<file path="src/rtl/jtag_driver.sv">
// jtag_driver: JTAG master sequencer feeding a TAP controller.
// Turns RESET / SHIFT_IR / SHIFT_DR / IDLE commands into TCK/TMS/TDI
// waveforms, captures TDO during shifts and returns it as a one-cycle response.
// Optional feature macro: JTAG_TRST_EN (adds the TRST port and a TRST pulse
// ahead of every TAP reset sequence).
module jtag_driver #(
    parameter int DATA_W  = 8,
    parameter int CLK_DIV = 2,
    parameter int LEN_W   = $clog2(DATA_W) + 1
) (
    input  logic              CLK,
    input  logic              RST,
    input  logic              CMD_VALID,
    output logic              CMD_READY,
    input  logic [1:0]        CMD_OP,
    input  logic [LEN_W-1:0]  CMD_LEN,
    input  logic [DATA_W-1:0] CMD_DATA,
    output logic              RSP_VALID,
    output logic [DATA_W-1:0] RSP_DATA,
    output logic              BUSY,
    output logic              TCK,
    output logic              TMS,
    output logic              TDI,
    input  logic              TDO
`ifdef JTAG_TRST_EN
    ,
    output logic              TRST
`endif
);

    localparam int PH_W  = $clog2(2 * CLK_DIV + 1);
    localparam int CNT_W = $clog2(DATA_W + 8);
    localparam int IDX_W = (DATA_W > 1) ? $clog2(DATA_W) : 1;

    typedef logic [CNT_W-1:0] cnt_t;

    localparam logic [1:0] OP_RESET = 2'd0;
    localparam logic [1:0] OP_IR    = 2'd1;
    localparam logic [1:0] OP_DR    = 2'd2;
    localparam logic [1:0] OP_IDLE  = 2'd3;

    localparam logic [PH_W-1:0] PH_RISE = PH_W'(CLK_DIV - 1);
    localparam logic [PH_W-1:0] PH_END  = PH_W'(2 * CLK_DIV - 1);

    typedef enum logic [2:0] {
        S_IDLE,
        S_TRST,
        S_PRE,
        S_SHIFT,
        S_POST,
        S_WAIT
    } state_t;

    state_t              st_q, st_d;
    logic [PH_W-1:0]     ph_q, ph_d;
    cnt_t                bit_q, bit_d;
    logic [1:0]          op_q, op_d;
    cnt_t                len_q, len_d;
    logic [DATA_W-1:0]   data_q, data_d;
    logic [DATA_W-1:0]   cap_q, cap_d;
    logic [DATA_W-1:0]   rsp_data_q, rsp_data_d;
    logic                rsp_valid_q, rsp_valid_d;
    logic                ready_q, ready_d;
    logic                auto_q, auto_d;
    logic                tck_q, tck_d;
    logic                tms_q, tms_d;
    logic                tdi_q, tdi_d;
`ifdef JTAG_TRST_EN
    logic                trst_q, trst_d;
`endif

    // Scratch values for the bit-boundary decision.
    state_t              nst;
    cnt_t                nbit;
    logic                done;
    cnt_t                pre_last;
    cnt_t                last_bit;
    logic [LEN_W-1:0]    len_clamp;

    // Over-long requests shift at most DATA_W bits.
    assign len_clamp = (CMD_LEN > LEN_W'(DATA_W)) ? LEN_W'(DATA_W) : CMD_LEN;

    // Index of the final PRE bit: 6-bit TAP reset, 4-bit IR entry, 3-bit DR entry.
    assign pre_last = (op_q == OP_RESET) ? cnt_t'(5) :
                      (op_q == OP_IR)    ? cnt_t'(3) : cnt_t'(2);
    assign last_bit = len_q - cnt_t'(1);

    // TMS value driven for bit b of state s.
    function automatic logic tms_for(input state_t s, input logic [1:0] op,
                                     input cnt_t b, input cnt_t lastb);
        logic t;
        t = 1'b0;
        case (s)
            S_PRE: begin
                if (op == OP_RESET)   t = (b < cnt_t'(5));
                else if (op == OP_IR) t = (b < cnt_t'(2));
                else                  t = (b == cnt_t'(0));
            end
            S_SHIFT: t = (b == lastb);
            S_POST:  t = (b == cnt_t'(0));
            default: t = 1'b0;
        endcase
        return t;
    endfunction

    // Next-state and output decode; outputs are all registered one edge later.
    always_comb begin
        st_d        = st_q;
        ph_d        = ph_q;
        bit_d       = bit_q;
        op_d        = op_q;
        len_d       = len_q;
        data_d      = data_q;
        cap_d       = cap_q;
        rsp_data_d  = rsp_data_q;
        rsp_valid_d = 1'b0;
        ready_d     = ready_q;
        auto_d      = auto_q;
        tck_d       = tck_q;
        tms_d       = tms_q;
        tdi_d       = tdi_q;
`ifdef JTAG_TRST_EN
        trst_d      = trst_q;
`endif
        nst         = st_q;
        nbit        = bit_q;
        done        = 1'b0;

        case (st_q)
            S_IDLE: begin
                tck_d = 1'b0;
                tms_d = 1'b0;
                tdi_d = 1'b0;
                if (CMD_VALID && ready_q) begin
                    op_d   = CMD_OP;
                    data_d = CMD_DATA;
                    len_d  = cnt_t'(len_clamp);
                    cap_d  = '0;
                    ph_d   = '0;
                    bit_d  = '0;
                    if (CMD_OP == OP_RESET) begin
                        ready_d = 1'b0;
                        tms_d   = 1'b1;
`ifdef JTAG_TRST_EN
                        st_d    = S_TRST;
                        trst_d  = 1'b1;
`else
                        st_d    = S_PRE;
`endif
                    end else if (len_clamp == '0) begin
                        // Zero-length: nothing to clock, answer immediately.
                        rsp_valid_d = 1'b1;
                        rsp_data_d  = '0;
                    end else begin
                        ready_d = 1'b0;
                        st_d    = (CMD_OP == OP_IDLE) ? S_WAIT : S_PRE;
                        tms_d   = (CMD_OP != OP_IDLE);
                    end
                end
            end
`ifdef JTAG_TRST_EN
            S_TRST: begin
                // TRST held for one full TCK period with TCK low. Coming out of
                // RST the pulse has not started yet, so raise it first.
                tck_d = 1'b0;
                if (!trst_q) begin
                    trst_d = 1'b1;
                    ph_d   = '0;
                end else if (ph_q == PH_END) begin
                    trst_d = 1'b0;
                    ph_d   = '0;
                    bit_d  = '0;
                    st_d   = S_PRE;
                    tms_d  = 1'b1;
                    tdi_d  = 1'b0;
                end else begin
                    ph_d = ph_q + PH_W'(1);
                end
            end
`endif
            default: begin
                ph_d = ph_q + PH_W'(1);
                // TCK rising edge: TDO is taken on this same CLK edge.
                if (ph_q == PH_RISE) begin
                    tck_d = 1'b1;
                    if (st_q == S_SHIFT) cap_d[bit_q[IDX_W-1:0]] = TDO;
                end
                // TCK falling edge: end of bit, choose the next bit's TMS/TDI.
                if (ph_q == PH_END) begin
                    ph_d  = '0;
                    tck_d = 1'b0;
                    nbit  = bit_q + cnt_t'(1);
                    case (st_q)
                        S_PRE: begin
                            if (bit_q == pre_last) begin
                                if (op_q == OP_RESET) begin
                                    done = 1'b1;
                                end else begin
                                    nst  = S_SHIFT;
                                    nbit = '0;
                                end
                            end
                        end
                        S_SHIFT: begin
                            if (bit_q == last_bit) begin
                                nst  = S_POST;
                                nbit = '0;
                            end
                        end
                        S_POST:  if (bit_q == cnt_t'(1)) done = 1'b1;
                        S_WAIT:  if (bit_q == last_bit) done = 1'b1;
                        default: done = 1'b1;
                    endcase

                    if (done) begin
                        st_d    = S_IDLE;
                        bit_d   = '0;
                        ready_d = 1'b1;
                        tms_d   = 1'b0;
                        tdi_d   = 1'b0;
                        auto_d  = 1'b0;
                        // The power-on reset sequence is silent.
                        if (!auto_q) begin
                            rsp_valid_d = 1'b1;
                            rsp_data_d  = cap_q;
                        end
                    end else begin
                        st_d  = nst;
                        bit_d = nbit;
                        tms_d = tms_for(nst, op_q, nbit, last_bit);
                        tdi_d = (nst == S_SHIFT) ? data_q[nbit[IDX_W-1:0]] : 1'b0;
                    end
                end
            end
        endcase
    end

    // State and output registers; RST restarts the TAP reset sequence.
    always_ff @(posedge CLK) begin
        if (RST) begin
`ifdef JTAG_TRST_EN
            st_q   <= S_TRST;
            trst_q <= 1'b0;
`else
            st_q   <= S_PRE;
`endif
            ph_q        <= '0;
            bit_q       <= '0;
            op_q        <= OP_RESET;
            len_q       <= '0;
            data_q      <= '0;
            cap_q       <= '0;
            rsp_data_q  <= '0;
            rsp_valid_q <= 1'b0;
            ready_q     <= 1'b0;
            auto_q      <= 1'b1;
            tck_q       <= 1'b0;
            tms_q       <= 1'b1;
            tdi_q       <= 1'b0;
        end else begin
            st_q        <= st_d;
            ph_q        <= ph_d;
            bit_q       <= bit_d;
            op_q        <= op_d;
            len_q       <= len_d;
            data_q      <= data_d;
            cap_q       <= cap_d;
            rsp_data_q  <= rsp_data_d;
            rsp_valid_q <= rsp_valid_d;
            ready_q     <= ready_d;
            auto_q      <= auto_d;
            tck_q       <= tck_d;
            tms_q       <= tms_d;
            tdi_q       <= tdi_d;
`ifdef JTAG_TRST_EN
            trst_q      <= trst_d;
`endif
        end
    end

    assign CMD_READY = ready_q;
    assign BUSY      = ~ready_q;
    assign RSP_VALID = rsp_valid_q;
    assign RSP_DATA  = rsp_data_q;
    assign TCK       = tck_q;
    assign TMS       = tms_q;
    assign TDI       = tdi_q;
`ifdef JTAG_TRST_EN
    assign TRST      = trst_q;
`endif

endmodule

</file>
<file path="config.mk">
export PLATFORM = asap7
export DESIGN_NAME = jtag_driver
export DESIGN_NICKNAME = d
export VERILOG_FILES = /design/src/rtl/jtag_driver.sv
export SDC_FILE = /design/constraint.sdc
export NUM_CORES = 1
export LEC_CHECK = 0
export ABC_AREA = 1
export BUFFER_PORTS_ARGS = -buffer_cell BUFx2_ASAP7_75t_R
export CAP_MARGIN = 20
export CORE_ASPECT_RATIO = 1.4
export CORE_UTILIZATION = 52
export CORNER = TC
export DETAILED_ROUTE_END_ITERATION = 10
export GPL_TIMING_DRIVEN = 0
export MAX_ROUTING_LAYER = M5
export PLACE_DENSITY_LB_ADDON = 0.08
export SETUP_SLACK_MARGIN = 10.0
export SYNTH_ARGS = -nofsm -noshare
export SYNTH_HDL_FRONTEND = slang
export SYNTH_SLANG_ARGS = --single-unit
</file>
<file path="constraint.sdc">
# times in ps, capacitances in fF
create_clock -name CLK -period 630 [get_ports CLK]
set_clock_uncertainty 5 [all_clocks]
set_input_delay 63 -clock CLK [delete_from_list [all_inputs] [get_ports CLK]]
set_output_delay 63 -clock CLK [all_outputs]
set_load 10 [all_outputs]
</file>
---- Yosys cells after proc, flatten, opt, wreduce, memory -nomap -nowiden ----
Index checks and enable logic that the tools add are counted.
W data, S select, Z words.
cells by class
  reduce and logical (&&, ||, !) cells .... 20
  equality and inequality tests ........... 21
  magnitude comparators ................... 6
  bitwise logic cells ..................... 2
  add/sub/neg operators ................... 3
  muxes and demuxes ....................... 76
operators by type and width
  cell                   count
  $mux W8                11
  $mux W3                16
  $mux W4                10
  $mux W1                32
  $eq A3 B2 Y1 const B   5
  $eq A3 B3 Y1 const B   3
  $reduce_and A3 Y1      3
  $bwmux W8              1
  $eq A4 B4 Y1           2
  $logic_not A4 Y1       2
  $lt A3 B4 Y1 const B   2
  $ne A2 B2 Y1 const B   4
  $pmux W4 S2            1
  $reduce_bool A2 Y1     4
  $pmux W3 S2            1
  $reduce_and A6 Y1      1
  $add A4 B1 Y4 const B  1
  $eq A4 B1 Y1 const B   1
  $eq A4 B3 Y1           1
  $gt A4 B4 Y1 const B   1
  $logic_not A2 Y1       2
  $lt A4 B2 Y1 const B   1
  $lt A4 B3 Y1 const B   1
  $pmux W1 S4            1
  18 further kinds       21
storage, ports and cells
  logic and storage cells ................. 142
  bits of input ports ..................... 18
  output and inout port bits .............. 14
  bits in registers ....................... 46

---- Logic depth before layout (Yosys ltp) ----
Gate-level depths: netlist (run 1).
  word-level depth ........................ 15
  gate-level depth with buffers ........... 15
  mapped depth without buffers ............ 14

---- Worst setup path after synthesis (run 1) ----
OpenSTA, ideal clock, no wires.
  path type ............................... flip-flop to flip-flop
  from .................................... reg ready_q (netlist: CMD_READY)
  to ...................................... reg rsp_data_q[3] (netlist: RSP_DATA[3])
  cell stages (with the launch flop) ...... 10
  path buffers ............................ 2
  arrival ................................. 398.7 ps
  setup slack ............................. 205.6 ps
  library setup time ...................... 20.7 ps
  period minus slack after synthesis ...... 424.4 ps
  required time ........................... 604.3 ps
  path through ............................ DFFHQNx1 INVx1 AND3x1 BUFx3 INVx1 NOR2x1 AOI21x1 BUFx6f OAI21x1 AOI21x1
on the way
  cells in the longest elaborated chain, start to end .. 3
RTL lines
  element                             line  RTL
  start, declared                     63    logic ready_q, ready_d;
  start signal, assigned              270   ready_q <= ready_d;
  $logic_and A1 B1 Y1                 134   if (CMD_VALID && ready_q) begin
  $ne A2 B2 Y1 (no source line)       --
  $reduce_and A6 Y1 (no source line)  --
  end signal, assigned                268   rsp_data_q <= rsp_data_d;
  end, declared                       61    logic [DATA_W-1:0] rsp_data_q, rsp_data_d;
No other way between the ends.
A chain may end at the register's enable or synchronous reset.

---- Worst setup path in the final report (run 1) ----
  from .................................... reg len_q[0]
  to ...................................... reg rsp_data_q[4] (netlist: RSP_DATA[4])
on the way
  cells in the longest elaborated chain, start to end .. 8
RTL lines
  element                              line  RTL
  start, declared                      58    cnt_t len_q, len_d;
  start signal, assigned               265   len_q <= len_d;
  $sub A4 B1 Y4                        86    assign last_bit = len_q - cnt_t'(1);
  $eq A4 B4 Y1                         211   S_WAIT: if (bit_q == last_bit) done = 1'b1;
  $mux W1                              211
  $pmux W1 S4                          193   case (st_q)
  $mux W1                              189   if (ph_q == PH_END) begin
  $mux W1                              129   case (st_q)
  $reduce_bool A2 Y1 (no source line)  --
  $reduce_and A6 Y1 (no source line)   --
No other way between the ends. The select of a mux whose other input is x is not followed.

==> run_results.csv, run 1 <==
group,metric,value,unit
sta,maxSlewViolCount,0,
worst_hold_path,hold_depth,2,
critical_path,cpPeakStageDelay,68,ps
cells_and_area,syn_to_final_growth,13.6,%
place,port_buffers,31,
cts,cts_tree,"done",
status,outcome,"completed",
power,pwr-share-seq,46.5,%
global_route,grt_use_m2,16.0,%
detailed_routing,drtIter0Drc,27,
critical_path,rr_startpoint,"len_q[0]",
place,dp_hpwl,630,um
yosys,synthArstFlopShare,0,%
sta,finalSetupViolCount,0,
critical_path,worst-r2r-cell-count,15,
critical_path,crit_family,"simple AND/OR/NAND/NOR gates",
cts,cts_setup_buffers,0,
floorplan,start_util,53.6,%
sta,tns,0,ps
power,p_per_area,3950,nW/um^2
floorplan,rows,39,
cells_and_area,fin_area,48.9,um^2
worst_hold_path,hold-path-endpoint,"data_q[7]",
cells_and_area,final_cell_mix,"INVx1, DFFHQNx1, BUFx2",
critical_path,r2r_slack,221,ps
power,p_leak,49.5,nW
critical_path,worstSetupPathType,"flip-flop to flip-flop",
global_route,grt_use_m3,19.8,%
cells_and_area,final_common_cell,"INVx1",
cells_and_area,nFillCells,445,
power,power.internal,0.140,mW
cts,h-tree-depth,2,
detailed_routing,ant_nets,0,
place,place_inst,466,
critical_path,crit_required,672,ps
detailed_routing,drtPass1Iterations,2,
cells_and_area,finish.utilization,60.9,%
cts,clock-sinks,46,
critical_path,r2r-end,"RSP_DATA[4]",
yosys,synth_top_area_share,31.2,%
job,cap_violations,0,
yosys,ys_seq_area_share,31.2,%
critical_path,critPathMaxFanout,10,
detailed_routing,m2_length,280,um
global_route,top_usage_layer,"M3",
global_route,grt_usage,11.0,%
yosys,synth_warnings,1,
cts,cts.repair.resized,0,
power,irDropWorstVdd,1410,uV
yosys,synth_top_flop_cell,"DFFHQNx1",
floorplan,core-area,80.2,um^2
floorplan,die_height,12.8,um
yosys,synth_seq_cells,46,
power,p_sw,0.0530,mW
detailed_routing,remaining_drc_errors,0,
floorplan,die_x,9.69,um
place,post-place-ws,224,ps
worst_hold_path,min_from,"CMD_DATA[7]",
detailed_routing,avgRoutedWirePerCell,1.62,um
yosys,synth_area_leaders,"DFFHQNx1, AOI21x1, OAI21x1",
yosys,yosysTopAreaCell,"DFFHQNx1",
sta,fmax,2.44,GHz
cts,clk_path_buf_depth,2,
sta,rsz0062_at_grt,"no",
critical_path,path_common_cell,"OAI21x1",
detailed_routing,drt-vias-per-instance,6.09,
power,switching_share,27.5,%
critical_path,crit_buf_inv,2,
cts,cts-hold-fix-buffers,0,
worst_hold_path,hp-class,"input port to flip-flop",
global_route,grt-ovfl-total,0,
cells_and_area,drive_gt1_share,29.0,%
yosys,syn_avg_cell_area,0.120,um^2
yosys,yosysUniqueCellTypes,33,
cts,clkSlewWorstSetupHoldPaths,46,ps
critical_path,path_cells,"BUFx12f, NAND2x2, NOR2x2, OAI21x1, NAND2x1, NAND2x2, NOR2x2, AND2x4, OAI21x1, NAND2x1, AND2x4, AOI21x1, BUFx6f, OAI21x1, AOI21x1",
yosys,synthCells,357,
sta,tightestPinTransition,87.7,ps
global_route,grt_pass1_wl,1300,um
cells_and_area,final_cells,474,
detailed_routing,routed_wl,770,um
detailed_routing,wl_m4,27,um
yosys,synth_nets,375,
cells_and_area,final_net_count,413,
critical_path,cp.arrival,451,ps
detailed_routing,num_vias,2885,
cts,clk_latency,60,ps
floorplan,ioPinCount,32,
detailed_routing,wl_m3,441,um
power,clockPowerShare,36.8,%
global_route,grt_pass1_vias,2840,
power,finalPower,0.193,mW
sta,fin_hold_ws,12.4,ps
critical_path,worst_setup_path_start_kind,"flip-flop",
critical_path,worst_setup_path_end_kind,"flip-flop",
sta,slew_headroom,72.6,%
global_route,m4_usage,2.09,%
yosys,syn-cell-area,43.0,um^2
power,pwr-share-comb,16.7,%
place,dpl-instance-area,47.5,um^2
floorplan,die-area,124,um^2
sta,final.setup.worst_slack,221,ps
place,gp_congestion,0.560,
cells_and_area,antennaDiodeCount,0,
critical_path,crit_slowest_cell,"DFFHQNx1",
global_route,grt_max_degree,16,
sta,min_period,409,ps
sta,fin_crit_sh,65.0,%
cts,root_buffer,"BUFx2",
sta,hold_viol,0,
cts,cts_buffers,5,
==> flip-flops by register name, summed over array words and instances, names as in the netlist <==
| name | cells |
|---|---|
| len_q | 4 |
| data_q | 8 |
| CMD_READY | 1 |
| cap_q | 8 |
| auto_q | 1 |
| RSP_VALID | 1 |
| ph_q | 3 |
| st_q | 3 |
| op_q | 2 |
| TDI | 1 |
| RSP_DATA | 8 |
| TCK | 1 |
| TMS | 1 |
| bit_q | 4 |
==> synth_stat cells (3+ instances only) <==
cell and n:
DFFHQNx1 46, NOR2x1 30, AND2x2 23, AO32x1 3, NAND2x2 3, NAND2x1 32
INVx1 51, AOI21x1 37, BUFx2 6, OA211x2 9, AO21x1 16, XOR2x2 8
AND3x1 9, BUFx3 4, OR3x1 16, BUFx6f 3, OAI21x1 29, OA21x2 9
NOR3x1 3
==> final cells by class <==
type | instances | area [um^2] | share of cell area [%]
clock inverter | 1 | 0.0729 | 0.149
inverter | 52 | 2.30 | 4.72
buffer | 16 | 1.78 | 3.64
sequential | 46 | 13.4 | 27.5
tap | 78 | 2.27 | 4.66
clock buffer | 7 | 1.24 | 2.54
multi-input combinational | 243 | 25.5 | 52.2
timing repair buffer | 31 | 2.26 | 4.63
==> cells by family after synthesis <==
group	Yosys count	synth area share (%)
xor+xnor	9	3.36
simple gates	127	27.8
buf+inv	68	9.49
flops	46	31.2
compound gates	107	28.2
==> worst max path at each step <==
stage,end,cells past startpoint,from
floorplan,RSP_DATA[3],9,CMD_READY
global placement,RSP_DATA[5],11,st_q[0]
detailed placement,RSP_DATA[4],11,st_q[0]
CTS,RSP_DATA[4],15,len_q[0]
global route,RSP_DATA[4],15,len_q[0]
finish,RSP_DATA[4],15,len_q[0]
==> worst reg2reg max path, delay by kind of cell (launching register included) <==
| family | cells | stage delay (ps) |
|---|---|---|
| AO/OA/AOI/OAI | 5 | 97 |
| buffers and inverters | 2 | 66 |
| flip-flops | 1 | 68 |
| AND/OR/NAND/NOR | 8 | 161 |
==> per-layer routing <==
metal / up-vias / share of wire [%]
M6: 0 / 0
M4: 24 / 3.5
M5: 0 / 2.7
M1: 1243 / -
M7: - / 0
M3: 84 / 57
M2: 1534 / 36
==> power by group through the flow <==
stage | clock [mW] | combinational, mW | sequential (mW)
final | 0.0709 | 0.0322 | 0.0897
after global routing | 0.0735 | 0.0336 | 0.0898
after CTS | 0.0708 | 0.0322 | 0.0898
after detailed placement | 0 | 0.0321 | 0.0938
after global placement | 0 | 0.0318 | 0.0938
after floorplan | 0 | 0.0262 | 0.0937
(Power assumes the default switching activity.)
==> run 2: changes to the inputs <==
--- a/config.mk
+++ b/config.mk
@@ -5,7 +5,7 @@
 export SDC_FILE = /design/constraint.sdc
 export NUM_CORES = 1
 export LEC_CHECK = 0
-export ABC_AREA = 1
+export ABC_AREA = 0
 export BUFFER_PORTS_ARGS = -buffer_cell BUFx2_ASAP7_75t_R
 export CAP_MARGIN = 20
 export CORE_ASPECT_RATIO = 1.4
==> constraint.sdc (replaced) <==
# times in ps, capacitances in fF
create_clock -name CLK -period 408 [get_ports CLK]
set_clock_uncertainty 5 [all_clocks]
set_input_delay 40.8 -clock CLK [delete_from_list [all_inputs] [get_ports CLK]]
set_output_delay 40.8 -clock CLK [all_outputs]
set_load 10 [all_outputs]
==> run_results.csv, run 2 <==
group,metric,value,unit
status,outcome,"completed",
global_route,grt_max_degree,15,
critical_path,crit_family,"compound AO/OA/AOI/OAI gates",
cts,clk_path_buf_depth,2,
critical_path,worst-r2r-cell-count,8,
global_route,grt_pass1_wl,1360,um
yosys,yosysUniqueCellTypes,36,
critical_path,path_common_cell,"OAI21x1",
critical_path,crit_path_start,"len_q[1]",
sta,hold_viol,0,
yosys,synth_seq_cells,46,
cts,root_buffer,"BUFx2",
critical_path,crit_buf_inv,0,
yosys,ys_seq_area_share,32.7,%
cts,h-tree-depth,2,
sta,maxSlewViolCount,0,
power,finalPower,0.241,mW
worst_hold_path,hp-class,"input port to flip-flop",
sta,tns,0,ps
detailed_routing,num_vias,3014,
sta,rsz0062_at_grt,"no",
critical_path,rr_startpoint,"len_q[1]",
place,port_buffers,30,
global_route,grt_use_m3,20.9,%
global_route,grt_pass1_vias,2866,
global_route,top_usage_layer,"M3",
critical_path,crit_required,445,ps
yosys,synthArstFlopShare,0,%
global_route,grt-ovfl-total,0,
place,gp_congestion,0.568,
critical_path,cp.arrival,410,ps
sta,slew_headroom,65.7,%
detailed_routing,avgRoutedWirePerCell,1.86,um
detailed_routing,drtIter0Drc,30,
place,dp_hpwl,647,um
yosys,synth_top_area_share,32.7,%
cts,clk_latency,58,ps
yosys,synth_warnings,1,
yosys,yosysTopAreaCell,"DFFHQNx1",
cells_and_area,antennaDiodeCount,0,
power,irDropWorstVdd,1210,uV
floorplan,die_x,9.51,um
detailed_routing,ant_nets,0,
sta,fin_crit_sh,91.3,%
detailed_routing,drt-vias-per-instance,6.71,
floorplan,rows,38,
cells_and_area,final_common_cell,"BUFx2",
yosys,synth_area_leaders,"DFFHQNx1, NAND2x1, AO21x1",
yosys,synthCells,330,
sta,fmax,2.69,GHz
cts,cts_tree,"done",
critical_path,r2r-end,"RSP_DATA[3]",
critical_path,worst_setup_path_start_kind,"flip-flop",
floorplan,ioPinCount,32,
floorplan,core-area,76.5,um^2
cts,cts_setup_buffers,0,
critical_path,endpoint,"RSP_DATA[3]",
yosys,synth_most_common_cell,"DFFHQNx1",
cells_and_area,final_net_count,390,
yosys,synth_top_flop_cell,"DFFHQNx1",
critical_path,worst-path-stages,8,
yosys,syn-cell-area,41.1,um^2
power,p_leak,47.9,nW
critical_path,critPathMaxFanout,9,
sta,tightestPinTransition,110,ps
critical_path,worstSetupPathType,"flip-flop to flip-flop",
global_route,m4_usage,1.99,%
sta,finalSetupViolCount,0,
sta,min_period,372,ps
detailed_routing,remaining_drc_errors,0,
detailed_routing,routed_wl,836,um
critical_path,r2r_slack,36,ps
cts,clkSlewWorstSetupHoldPaths,42,ps
cells_and_area,drive_gt1_share,39.7,%
global_route,grt_usage,11.8,%
floorplan,start_util,53.7,%
floorplan,die_height,12.5,um
critical_path,worst_setup_path_end_kind,"flip-flop",
detailed_routing,drtPass1Iterations,3,
job,cap_violations,0,
yosys,synth_common_cells,"DFFHQNx1, INVx1, NAND2x1, AO21x1, OR3x1",
critical_path,path_cells,"AND3x4, XNOR2x1, OR2x2, AOI21x1, OAI21x1, AO211x2, OAI21x1, OAI21x1",
yosys,synth_nets,348,
global_route,grt_use_m2,18.4,%
power,p_per_area,5170,nW/um^2
critical_path,cpPeakStageDelay,84,ps
cts,cts_buffers,5,
cells_and_area,final_cell_mix,"BUFx2, DFFHQNx1, INVx1",
critical_path,crit_slowest_cell,"DFFHQNx1",
cells_and_area,finish.utilization,61.1,%
cells_and_area,syn_to_final_growth,13.7,%
floorplan,die-area,119,um^2
cts,clock-sinks,46,
yosys,syn_avg_cell_area,0.124,um^2
==> run 2: cell types whose count changed after synthesis, moves of 7 or more <==
cell / before / now
AOI21x1: 37 / 9
INVx1: 51 / 31
NOR2x1: 30 / 14
AND2x2: 23 / 9
OAI21x1: 29 / 15
OR2x2: 2 / 16
OR4x2: 0 / 10
BUFx2: 6 / 15
AO21x1: 16 / 23
OA21x2: 9 / 16
XNOR2x2: 1 / 8
==> run 2: metal layers <==
metal  share of wire [%]  routed length [um]
M2                    36                 299
M3                    55                 463
M4                   6.5                  54
M5                   2.3                  19
M6                     0                   0
M7                     0                   0
==> run 2: logic make-up after synthesis <==
kind of cell           after synthesis  synth area share, %
XOR/XNOR                            15                 5.93
AO/OA/AOI/OAI                       89                 24.5
AND/OR/NAND/NOR                    128                 29.4
buffers and inverters               52                 7.53
flip-flops                          46                 32.7
==> run 2: cell type report <==
type / count / area [um^2]
timing repair buffer: 35 / 2.55
buffer: 19 / 1.62
sequential: 46 / 13.4
tap: 76 / 2.22
clock inverter: 1 / 0.0729
fill: 418 / 29.8
inverter: 33 / 1.47
clock buffer: 7 / 0.773
multi-input combinational: 232 / 24.6
==> run 2: how the worst min path moves through the flow <==
stage                startpoint  slack, ps  depth (start not counted)     endpoint
detailed placement     cap_q[4]         58                          2  RSP_DATA[4]
global placement       cap_q[0]         58                          2  RSP_DATA[0]
floorplan           CMD_DATA[0]         55                          1    data_q[0]
finish              CMD_DATA[5]          3                          2    data_q[5]
global route        CMD_DATA[4]        0.6                          2    data_q[4]
CTS                 CMD_DATA[1]          3                          2    data_q[1]
==> run 2: metrics by stage <==
stage | hold slack [ps] | instances | worst slack [ps] | cell area, um^2
2_1_floorplan | 55.2 | 330 | 35.1 | 41.1
3_3_place_gp | 57.5 | 436 | 48.9 | 45.5
3_5_place_dp | 58.4 | 436 | 46.9 | 45.5
4_1_cts | 2.50 | 444 | 38.1 | 46.3
5_1_grt | 0.623 | 449 | 17.6 | 46.7
6_report | 2.74 | 449 | 35.6 | 46.7
==> run 2: report_power, final <==
part           leakage, nW  switching, mW  internal, mW  total [mW]
Sequential            10.1        0.00145         0.134       0.135
Clock                 1.03         0.0443        0.0340      0.0783
Combinational         36.8         0.0158        0.0119      0.0277
Total                 47.9         0.0615         0.180       0.241
==> run 2: timing repair <==
| action | in CTS | in global routing |
|---|---|---|
| setup endpoints to repair | 0 | 0 |
| hold endpoints to repair | 0 | 5 |
| gates resized for setup | 0 | 0 |
| hold buffers | 0 | 5 |
==> run 3: changes to the inputs <==
--- a/config.mk
+++ b/config.mk
@@ -8,9 +8,10 @@
 export ABC_AREA = 0
 export BUFFER_PORTS_ARGS = -buffer_cell BUFx2_ASAP7_75t_R
 export CAP_MARGIN = 20
-export CORE_ASPECT_RATIO = 1.4
+export CORE_ASPECT_RATIO = 2
 export CORE_UTILIZATION = 52
 export CORNER = TC
+export CTS_CLUSTER_DIAMETER = 40
 export DETAILED_ROUTE_END_ITERATION = 10
 export GPL_TIMING_DRIVEN = 0
 export MAX_ROUTING_LAYER = M5
==> run_results.csv, run 3 (synthesis gave the netlist of run 2 again) <==
group,metric,value,unit
status,outcome,"completed",
detailed_routing,routed_wl,848,um
global_route,grt_max_degree,15,
sta,rsz0062_at_grt,"no",
worst_hold_path,hold-path-endpoint,"data_q[0]",
cts,clock-sinks,46,
power,irDropWorstVdd,1750,uV
cells_and_area,syn_to_final_growth,13.9,%
cts,h-tree-depth,2,
critical_path,rr_startpoint,"bit_q[3]",
critical_path,crit_required,448,ps
detailed_routing,drtIter0Drc,48,
cts,clkSlewWorstSetupHoldPaths,27,ps
power,clockPowerShare,32.7,%
floorplan,rows,46,
critical_path,r2r_slack,39,ps
critical_path,cp.arrival,409,ps
sta,fin_crit_sh,90.4,%
detailed_routing,num_vias,3017,
sta,final.setup.worst_slack,39.1,ps
detailed_routing,ant_nets,0,
cts,clk_latency,59,ps
global_route,grt-ovfl-total,0,
floorplan,start_util,53.3,%
cells_and_area,final_common_cell,"DFFHQNx1",
place,port_buffers,30,
place,post-place-ws,43.1,ps
detailed_routing,remaining_drc_errors,0,
cells_and_area,final_cell_mix,"DFFHQNx1, BUFx2, INVx1",
worst_hold_path,hp-class,"input port to flip-flop",
cts,cts.repair.resized,0,
cts,cts-hold-fix-buffers,0,
detailed_routing,drt-vias-per-instance,6.56,
cts,cts_buffers,5,
cts,cts_tree,"done",
critical_path,worst_setup_path_end_kind,"flip-flop",
sta,min_period,369,ps
critical_path,r2r-end,"RSP_DATA[7]",
place,gp_congestion,0.574,
place,dp_hpwl,668,um
global_route,grt_usage,11.8,%
global_route,grt_pass1_vias,2859,
sta,finalSetupViolCount,0,
floorplan,die-area,121,um^2
critical_path,worst-r2r-cell-count,8,
critical_path,worstSetupPathType,"flip-flop to flip-flop",
power,pwr-share-comb,11.1,%
power,switching_share,26.1,%
cells_and_area,antennaDiodeCount,0,
global_route,grt_pass1_wl,1370,um
floorplan,die_x,8.28,um
sta,maxSlewViolCount,0,
cells_and_area,drive_gt1_share,38.9,%
cts,root_buffer,"BUFx4",
critical_path,worst_setup_path_start_kind,"flip-flop",
sta,slew_headroom,64.4,%
critical_path,critPathMaxFanout,9,
power,p_sw,0.0629,mW
worst_hold_path,hold_depth,2,
cells_and_area,final_net_count,385,
worst_hold_path,min_from,"CMD_DATA[0]",
cts,cts_setup_buffers,0,
power,power.internal,0.178,mW
sta,fmax,2.71,GHz
detailed_routing,avgRoutedWirePerCell,1.84,um
sta,hold_viol,0,
power,p_per_area,5160,nW/um^2
floorplan,ioPinCount,32,
sta,tightestPinTransition,114,ps
detailed_routing,drtPass1Iterations,2,
cts,clk_path_buf_depth,2,
cells_and_area,nFillCells,449,
power,p_leak,47.6,nW
floorplan,core-area,77.1,um^2
power,pwr-share-seq,56.2,%
sta,tns,0,ps
floorplan,die_height,14.6,um
power,finalPower,0.241,mW
job,cap_violations,0,
[run 3: changes by cell type in the layout (fill, tap and decap cells not counted)]
cell    previous run  this run
BUFx2             55        45
BUFx4              0         5
BUFx10             2         0
BUFx4f             0         2
INVx3              1         0
INVx5              0         1
[run 3: area by class of cell]
class / count / area, um^2 / area share (%)
tap: 92 / 2.68 / 5.73
inverter: 33 / 1.47 / 3.15
clock inverter: 1 / 0.102 / 0.218
clock buffer: 7 / 0.744 / 1.59
sequential: 46 / 13.4 / 28.7
timing repair buffer: 30 / 2.19 / 4.67
multi-input combinational: 232 / 24.6 / 52.5
buffer: 19 / 1.62 / 3.46
[run 3: routing by layer]
| metal | routed length (um) | vias up | track usage (%) |
|---|---|---|---|
| M5 | 24 | 0 | 2.93 |
| M7 | 0 | - | - |
| M2 | 308 | 1640 | 18.8 |
| M6 | 0 | 0 | - |
| M1 | - | 1221 | - |
| M4 | 48 | 26 | 1.46 |
| M3 | 466 | 130 | 20.1 |
[run 3: how the worst max path moves through the flow]
stage	startpoint	endpoint	slack, ps	cells past startpoint
floorplan	CMD_READY	cap_q[0]	35	8
global placement	bit_q[3]	RSP_DATA[5]	43	8
detailed placement	bit_q[3]	RSP_DATA[7]	43	8
CTS	bit_q[3]	RSP_DATA[1]	40	8
global route	bit_q[3]	RSP_DATA[6]	26	8
finish	bit_q[3]	RSP_DATA[7]	39	8
[run 3: per-stage QoR]
step | hold WS [ps] | area, um^2 | utilization (%) | cells
2_1_floorplan | 55.2 | 41.1 | - | 330
3_3_place_gp | 58.3 | 45.9 | 59.6 | 452
3_5_place_dp | 58.3 | 45.9 | 59.6 | 452
4_1_cts | 4.93 | 46.8 | 60.7 | 460
5_1_grt | 3.01 | 46.8 | 60.7 | 460
6_report | 5.65 | 46.8 | 60.7 | 460
[run 3: power groups by stage]
| stage | Sequential (mW) | Clock, mW | Combinational [mW] |
|---|---|---|---|
| floorplan | 0.141 | 0 | 0.0203 |
| global placement | 0.141 | 0 | 0.0266 |
| detailed placement | 0.142 | 0 | 0.0267 |
| CTS | 0.136 | 0.0794 | 0.0267 |
| global route | 0.136 | 0.0829 | 0.0280 |
| finish | 0.136 | 0.0788 | 0.0268 |
[run 3: critical path: stages, from the launching register on]
cell	delay (ps)
DFFHQNx1	83
XNOR2x1	34
XNOR2x1	27
OR2x2	24
AOI21x1	16
OAI21x1	32
AO211x2	53
OAI21x1	50
OAI21x1	26
